$ cat src/rtl/wb_regfile_pkg.sv
// Shared constants and types for the MIPS write-back stage and register file.
package wb_regfile_pkg;

   localparam int WIDTH_DEF = 32;   // architectural data word width
   localparam int NREG_DEF  = 32;   // number of architectural registers
   localparam int AW_DEF    = 5;    // register address width, log2(NREG_DEF)
   localparam int CNT_W     = 32;   // commit counter width

   localparam logic [AW_DEF-1:0] REG_ZERO = 5'd0;   // hard-wired zero register

   // Write-back bundle as delivered by the MEM/WB pipeline register.
   typedef struct packed {
      logic                 regwrite;
      logic                 memtoreg;
      logic [WIDTH_DEF-1:0] aluout;
      logic [WIDTH_DEF-1:0] readdata;
      logic [AW_DEF-1:0]    regaddr;
   } wb_bundle_t;

   // Write-back result source.
   typedef enum logic {
      SRC_ALU = 1'b0,
      SRC_MEM = 1'b1
   } wb_src_e;

endpackage

$ cat src/rtl/wb_regfile_2r1w.sv
// Register storage: async clear, one write port, two read ports with
// write-through bypass, and one raw (unbypassed) debug read port.
module regfile_2r1w
   import wb_regfile_pkg::*;
#(
   parameter int WIDTH = WIDTH_DEF,
   parameter int NREG  = NREG_DEF,
   parameter int AW    = AW_DEF
) (
   input  logic             clk,
   input  logic             rst,        // asynchronous, active-low
   input  logic             i_we,       // already qualified: never set for $0
   input  logic [AW-1:0]    i_waddr,
   input  logic [WIDTH-1:0] i_wdata,
   input  logic [AW-1:0]    i_raddr_a,
   input  logic [AW-1:0]    i_raddr_b,
   input  logic [AW-1:0]    i_raddr_dbg,
   output logic [WIDTH-1:0] o_rdata_a,
   output logic [WIDTH-1:0] o_rdata_b,
   output logic [WIDTH-1:0] o_rdata_dbg
);

   logic [WIDTH-1:0] r_mem [NREG];
   logic             w_hit_a;
   logic             w_hit_b;

   // Storage array: cleared asynchronously, committed one edge after the write is presented.
   always_ff @(posedge clk or negedge rst) begin
      if (!rst) begin
         for (int i = 0; i < NREG; i++) begin
            r_mem[i] <= '0;
         end
      end else if (i_we && (i_waddr != '0)) begin
         r_mem[i_waddr] <= i_wdata;
      end
   end

   // Bypass hits: the register being written this cycle is also being read.
   always_comb begin
      w_hit_a = i_we && (i_raddr_a == i_waddr);
      w_hit_b = i_we && (i_raddr_b == i_waddr);
   end

   // Read ports: $0 forced to zero, then bypass, then stored value.
   always_comb begin
      o_rdata_a = r_mem[i_raddr_a];
      o_rdata_b = r_mem[i_raddr_b];
      if (i_raddr_a == '0) begin
         o_rdata_a = '0;
      end else if (w_hit_a) begin
         o_rdata_a = i_wdata;
      end
      if (i_raddr_b == '0) begin
         o_rdata_b = '0;
      end else if (w_hit_b) begin
         o_rdata_b = i_wdata;
      end
   end

   // Debug port shows committed state only, so a testbench sees exactly what was stored.
   always_comb begin
      o_rdata_dbg = r_mem[i_raddr_dbg];
      if (i_raddr_dbg == '0) begin
         o_rdata_dbg = '0;
      end
   end

endmodule

$ cat src/rtl/wb_regfile.sv
// MIPS write-back stage: selects the WB result, commits it to the register
// file, exports it for EX forwarding and counts register-write cycles.
module wb_regfile
   import wb_regfile_pkg::*;
#(
   parameter int WIDTH = WIDTH_DEF,
   parameter int NREG  = NREG_DEF,
   parameter int AW    = AW_DEF
) (
   input  logic             clk,
   input  logic             rst,          // asynchronous, active-low
   input  logic             regwrite_wb,
   input  logic             memtoreg_wb,
   input  logic [WIDTH-1:0] aluout_wb,
   input  logic [WIDTH-1:0] readdata_wb,
   input  logic [AW-1:0]    regaddr_wb,
   input  logic [AW-1:0]    rs_addr_id,
   input  logic [AW-1:0]    rt_addr_id,
   output logic [WIDTH-1:0] rs_data_id,
   output logic [WIDTH-1:0] rt_data_id,
   output logic [WIDTH-1:0] wb_result,
   output logic             wb_valid,
   input  logic [AW-1:0]    dbg_addr,
   output logic [WIDTH-1:0] dbg_data,
   output logic [CNT_W-1:0] commit_cnt
);

   wb_src_e          w_src;
   logic [WIDTH-1:0] w_result;
   logic             w_valid;
   logic [CNT_W-1:0] r_commit_cnt;

   // Result select and forwarding qualifier; a write to $0 is never a valid forward.
   always_comb begin
      w_src    = memtoreg_wb ? SRC_MEM : SRC_ALU;
      w_result = (w_src == SRC_MEM) ? readdata_wb : aluout_wb;
      w_valid  = regwrite_wb && (regaddr_wb != '0);
   end

   regfile_2r1w #(
      .WIDTH (WIDTH),
      .NREG  (NREG),
      .AW    (AW)
   ) u_rf (
      .clk         (clk),
      .rst         (rst),
      .i_we        (w_valid),
      .i_waddr     (regaddr_wb),
      .i_wdata     (w_result),
      .i_raddr_a   (rs_addr_id),
      .i_raddr_b   (rt_addr_id),
      .i_raddr_dbg (dbg_addr),
      .o_rdata_a   (rs_data_id),
      .o_rdata_b   (rt_data_id),
      .o_rdata_dbg (dbg_data)
   );

   // Commit counter: every regwrite cycle counts, including dropped writes to $0; wraps silently.
   always_ff @(posedge clk or negedge rst) begin
      if (!rst) begin
         r_commit_cnt <= '0;
      end else if (regwrite_wb) begin
         r_commit_cnt <= r_commit_cnt + 1'b1;
      end
   end

   // Output drive.
   always_comb begin
      wb_result  = w_result;
      wb_valid   = w_valid;
      commit_cnt = r_commit_cnt;
   end

endmodule

$ cat config.mk
export PLATFORM = asap7
export DESIGN_NAME = wb_regfile
export DESIGN_NICKNAME = d
export VERILOG_FILES = /design/src/rtl/wb_regfile_pkg.sv /design/src/rtl/wb_regfile_2r1w.sv /design/src/rtl/wb_regfile.sv
export SDC_FILE = /design/constraint.sdc
export NUM_CORES = 2
export LEC_CHECK = 0
export BUFFER_PORTS_ARGS = -buffer_cell BUFx2_ASAP7_75t_R
export CELL_PAD_IN_SITES_DETAIL_PLACEMENT = 0
export CELL_PAD_IN_SITES_GLOBAL_PLACEMENT = 1
export CORE_MARGIN = 1
export CORE_UTILIZATION = 50
export CORNER = BC
export CTS_BUF_LIST = BUFx16f_ASAP7_75t_R
export DETAILED_ROUTE_END_ITERATION = 7
export PLACE_DENSITY_LB_ADDON = 0.12
export REMOVE_ABC_BUFFERS = 1
export SETUP_SLACK_MARGIN = 2.0
export SYNTH_ARGS = -nofsm -noshare
export SYNTH_HDL_FRONTEND = slang
export SYNTH_SLANG_ARGS = --single-unit
$ cat constraint.sdc
# times in ps, capacitances in fF
create_clock -name clk -period 570 [get_ports clk]
set_clock_uncertainty 20 [all_clocks]
set_input_delay 114 -clock clk [delete_from_list [all_inputs] [get_ports clk]]
set_output_delay 114 -clock clk [all_outputs]
set_load 0.5 [all_outputs]
## Yosys cells after proc, flatten, opt, wreduce, memory -nomap -nowiden

Index checks and enable logic that the tools add are counted.

| cells by class | value |
|---|---|
| multiplexer cells | 19 |
| divide/modulo/power cells | 0 |
| reductions and logical operators | 9 |
| magnitude comparators | 5 |
| shifts and indexed selects | 0 |
| multiply operators | 0 |
| add/sub/neg operators | 1 |
| bitwise operators | 4 |
| equal/unequal tests | 2 |

Operators with widths:

| kind | count |
|---|---|
| $bwmux W1024 | 1 |
| $bmux W32 S5 | 3 |
| $mux W32 | 13 |
| $demux W32 S5 | 1 |
| $add A32 B1 Y32 const B | 1 |
| $ge A6 B6 Y1 const B | 4 |
| $not A5 Y6 | 4 |
| $logic_not A5 Y1 | 3 |
| $eq A5 B5 Y1 | 2 |
| $lt A6 B1 Y1 const B | 1 |
| $logic_and A1 B1 Y1 | 5 |
| $reduce_bool A5 Y1 | 1 |
| $mux W1 | 1 |

| storage, ports and cells | value |
|---|---|
| output and inout port bits | 161 |
| bits in latches | 0 |
| flip-flop bits (word level) | 1056 |
| memory bits (read-only) | 0 |
| bits of input ports | 88 |
| memories | 0 |
| logic and storage cells | 73 |
| bits in writable memories | 0 |

## Longest topological paths before layout

| depth | value |
|---|---|
| depth in word-level cells | 6 |
| depth in mapped cells | 10 |
| depth with buffers taken out | 7 |

## Modules after synthesis

Synthesis repeated with hierarchy kept, for this count alone.

| second synthesis, totals | value |
|---|---|
| cells, all modules | 9052 |
| area total of the unflattened synthesis | 1108.197 sq um |

Modules (own cells, without submodules):

| module | times used | area an instance (sq um) | sequential area each (sq um) | cells an instance |
|---|---|---|---|---|
| regfile_2r1w | 1 | 1078.147 | 376.047 | 8828 |
| wb_regfile | 1 | 30.049 | 12.131 | 224 |

## Least setup slack after synthesis

OpenSTA, ideal clock, no wires.

| timing path | value |
|---|---|
| path kind | input to output |
| from | input port rt_addr_id[0] |
| to | output port rt_data_id[28] |
| cell stages on the path | 9 |
| slack | 127.5 ps |
| data required time | 436.0 ps |
| data arrival time | 308.5 ps |
| buffers on the path | 4 |
| cell sequence | BUFx2 BUFx3 BUFx3 BUFx2 OA211x2 OR3x1 AO33x2 OA211x2 AO21x1 |

| between the ends | value |
|---|---|
| cells in the longest elaborated chain, start to end | 6 |

Ends and longest elaborated chain:

| what | RTL line | RTL |
|---|---|---|
| start: declaration | wb_regfile.sv:18 | `input logic [AW-1:0] rt_addr_id,` |
| $not A5 Y6 (implied by the code) | wb_regfile_2r1w.sv:47 | `o_rdata_b = r_mem[i_raddr_b];` |
| $bmux W32 S5 | wb_regfile_2r1w.sv:47 |  |
| $mux W32 (implied by the code) (2 in series) | wb_regfile_2r1w.sv:47 |  |
| $mux W32 | wb_regfile_2r1w.sv:55 | `end else if (w_hit_b) begin` |
| $mux W32 (*) | wb_regfile_2r1w.sv:53 | `if (i_raddr_b == '0) begin` |
| end: declaration | wb_regfile.sv:20 | `output logic [WIDTH-1:0] rt_data_id,` |

Mark *: on every way between the ends. The rest lies on a longest branch, timed or not. The select of a mux whose other input is x is not followed.

## Worst setup path in the final report

| timing path | value |
|---|---|
| from | input port rt_addr_id[1] |
| to | output port rt_data_id[18] |

The elaborated chain is that of the path after synthesis.

==> summary.md <==
| Metric | Value |
|---|---|
| H-tree depth reported by CTS | `2` |
| Internal power | `6.49 mW` |
| Reg2reg end | `commit_cnt[30]$_DFFE_PN0P_` |
| Diode insertion count for antenna repair | `0` |
| Leading cell types by count after synthesis | `1904 x NAND2x1, 1261 x OA21x2, 1216 x OA211x2` |
| Largest net degree at the start of global routing | `129` |
| Clock transition time at the flip-flop clock pins of the worst setup and hold paths | `17 ps` |
| Worst Setup Slack post-DPL | `25.6 ps` |
| Data arrival, critical path | `436 ps` |
| Part of the total power dissipated in sequential elements | `40.3%` |
| Worst path top cell family by delay | `compound AO/OA/AOI/OAI gates` |
| Overall track demand over capacity in global routing | `19.5%` |
| Number of warnings printed during yosys synthesis | `1` |
| Most used cell along the critical path | `OA211x2` |
| Biggest area contributors in the synthesized netlist | `DFFASRHQNx1 35%, NAND2x1 15%, OA211x2 13%, OA21x2 12%, BUFx2 6.4%` |
| Synth cell types | `34` |
| Worst path max stage delay | `75 ps` |
| Final max-slew violation count | `8` |
| Maximum fanout count along the critical path | `46` |
| Setup repair after global routing missed its margin | `false` |
| Status | `complete, but fails checks` |
| Post-synthesis cell type with the largest combined area | `DFFASRHQNx1` |
| Chip width | `49.3 um` |
| First-pass GRT wire length | `56300 um` |
| Type of the worst setup path | `in2out` |
| Setup TNS after final layout | `0 ps` |
| Worst Hold Launch | `u_rf.r_mem[84]$_DFFE_PN0P_` |
| Maximum operating frequency | `1760 MHz` |
| Fin crit share | `99.9%` |
| Proportion of netlist area held by the largest area contributor | `34.7%` |
| Longest Clk Path Bufs | `3` |
| Final hold violation count | `0` |
| Die area | `0.00243 mm2` |
| Number of nets in the layout | `9838` |
| I/O Buffers | `248` |
| Sequential area share after synthesis | `34.7%` |
| Crit-path slowest cell | `OA211x2` |
| Number of nets with antenna violations after routing | `0` |
| Number of global-route vias before repair | `79400` |
| Iteration-0 DRC Markers | `3342` |
| Worst Setup Start Kind | `input pin` |
| Most repeated cell in the gate-level netlist after synthesis | `NAND2x1` |
| Setup slack after layout | `0.487 ps` |
| Cell area after synthesis | `0.00112 mm2` |
| Per-cell routed wire length | `4.04 um` |
| Reported max-cap violation count | `0` |
| I/O pin count | `249` |
| Final GP Congestion | `0.614` |
| Overall power of the completed layout | `10.0 mW` |
| Per-cell via count in the routed design | `9.63` |
| Switching power | `3.52 mW` |
| Library cell used as clock root buffer | `BUFx16f` |
| Worst-margin pin slew | `329 ps` |
| Clock tree from TritonCTS | `built` |
| Combinational Power Share | `38.6%` |
| Max_slew headroom | `-2.95%` |
| Worst path bufs/invs | `3` |
| Register-to-Register Setup Slack | `274 ps` |
| Fraction of layout cells with a size suffix above 1 | `37.2%` |
| Die H | `49.3 um` |
| Drt first pass iters | `8` |
| Part of the power in the clock network | `21.1%` |
| Main flop type after synthesis | `DFFASRHQNx1` |
| Time the worst path needs with I/O delays and setup | `570 ps` |
| CP Capture Type | `primary output` |
| Number of buffers inserted by post-CTS setup repair | `0` |
| Detailed-route via count | `98600` |
| Avg Cell Area, Syn | `0.124 um2` |
| Share of synthesized flip-flops with an asynchronous set or reset | `100%` |
| Total leakage power | `670 nW` |
| Num CTS Buffers | `59` |
| Critical path cell sequence | `BUFx3, BUFx6f, OA211x2, OR3x1, AO33x2, OA211x2, AO21x1, BUFx2` |
| Gate count of the mapped netlist | `9008` |
| Startpoint of the lowest-slack register-to-register path | `commit_cnt[3]$_DFFE_PN0P_` |
| Post-synthesis to final-layout area growth | `6.47%` |
| Final setup violation count | `0` |
| TritonCTS Sinks | `1024` |
| DRC violation count after routing | `0` |
| Violated checks | `slew limit` |
| Switching power as a share of total power | `35.1%` |
| Ratio of total power to cell area | `8400 mW/mm2` |
| Core Box Area | `0.00222 mm2` |
| Maximum resistive drop on vdd | `5.97 mV` |
| Critical path data required time | `436 ps` |
| Worst hold path depth | `1` |
| Post-DP HPWL | `25300 um` |
| Detailed Route WL | `41400 um` |
| Initial Util | `50.4%` |
| Clock latency on the worst-skew pair | `79 ps` |
| Worst min-delay path class | `reg2reg` |
| Grt ovf | `0` |
| Endpoint with the worst hold slack | `u_rf.r_mem[84]$_DFFE_PN0P_` |
| #FFs+latches synth | `1024` |
| Cell Rows | `174` |
| Reg2reg path depth | `6` |
[final cells by class]
cell class,instances,area (um2)
Tap cell,436,12.7
Timing Repair Buffer,645,62.0
Clock inverter,47,3.72
Tie cell,1024,44.8
Clock buffer,61,19.6
Fill cell,12300,1030
Multi-Input combinational cell,6422,635
Sequential cell,1024,388
Inverter,574,25.4
[power groups by stage]
stage,Combinational (mW),Sequential [mW],Clock [mW]
final,3.86,4.03,2.12
after global placement,3.76,4.07,0
after floorplan,3.08,4.00,0
after global routing,3.98,4.07,2.18
after CTS,3.80,4.03,2.11
after detailed placement,3.79,4.08,0
[metrics by stage]
stage / utilization (%) / instance area (um2) / hold WS (ps) / cells
2_1_floorplan: - / 1090 / 21.9 / 9044
3_3_place_gp: 52.6 / 1170 / 23.8 / 10100
3_5_place_dp: 52.6 / 1170 / 24.8 / 10100
4_1_cts: 53.6 / 1190 / 11.1 / 10200
5_1_grt: 53.7 / 1190 / 23.5 / 10200
6_report: 53.7 / 1190 / 25.3 / 10200
[worst reg2reg max path: stages, from the launching register on]
cell and delay [ps]:
DFFASRHQNx1 52, OR4x1 29, OR5x1 47, OR3x1 44, OR3x2 40, OR5x1 41, XNOR2x1 10
[metal layers]
layer	share of wire [%]	wire length, um	GRT usage (%)
M2	31	13000	45.0
M3	48	19900	39.9
M4	17	7180	7.28
M5	2.9	1220	3.55
M6	0.068	28	0
M7	0.0072	3	0
[sequential cells by signal, indices dropped and copies added, names as in the netlist]
| register | flops |
|---|---|
| u_rf.r_mem | 992 |
| commit_cnt | 32 |
[repair_timing]
item                      4_1_cts  5_1_grt
gates resized for setup         0        0
hold buffers                    1        0
hold endpoints to repair        1        0
[cell usage in the layout (no fill, tap or decap), types with 22 or more instances in the layout]
cell            n
BUFx3         265
NOR2x1         92
AND2x2        245
OR2x2          59
BUFx6f        129
XNOR2x2        32
INVx1         565
OR3x1         322
AO21x1        769
NAND2x1      1886
AND3x1         99
OA211x2      1216
AOI22x1        37
AO221x1        67
INVx2          22
BUFx16f        63
OAI22x1        24
AOI21x1        69
AO32x1         37
OA21x2       1261
DFFASRHQNx1  1024
AO33x2         27
TIEHIx1      1024
BUFx2         241
OR4x1         115
[cell families (layout without fill, tap and decap cells)]
family	count (synthesis)	in the layout	share of synthesized area, %
compound gates	3522	3522	33.5
xor+xnor	38	38	0.549
buf+inv	1561	1327	8.69
flops	1024	1024	34.7
other cells	1	1024	0.00391
simple gates	2862	2862	22.6
[worst max path at each step]
| stage | endpoint | startpoint | cells after the start |
|---|---|---|---|
| floorplan | dbg_data[0] | dbg_addr[1] | 6 |
| global placement | rs_data_id[12] | regaddr_wb[2] | 9 |
| detailed placement | rt_data_id[31] | rt_addr_id[2] | 9 |
| CTS | rs_data_id[16] | regaddr_wb[2] | 9 |
| global route | rt_data_id[11] | rt_addr_id[1] | 9 |
| finish | rt_data_id[18] | rt_addr_id[1] | 8 |
Note: power is estimated with default switching activity, not from simulation.
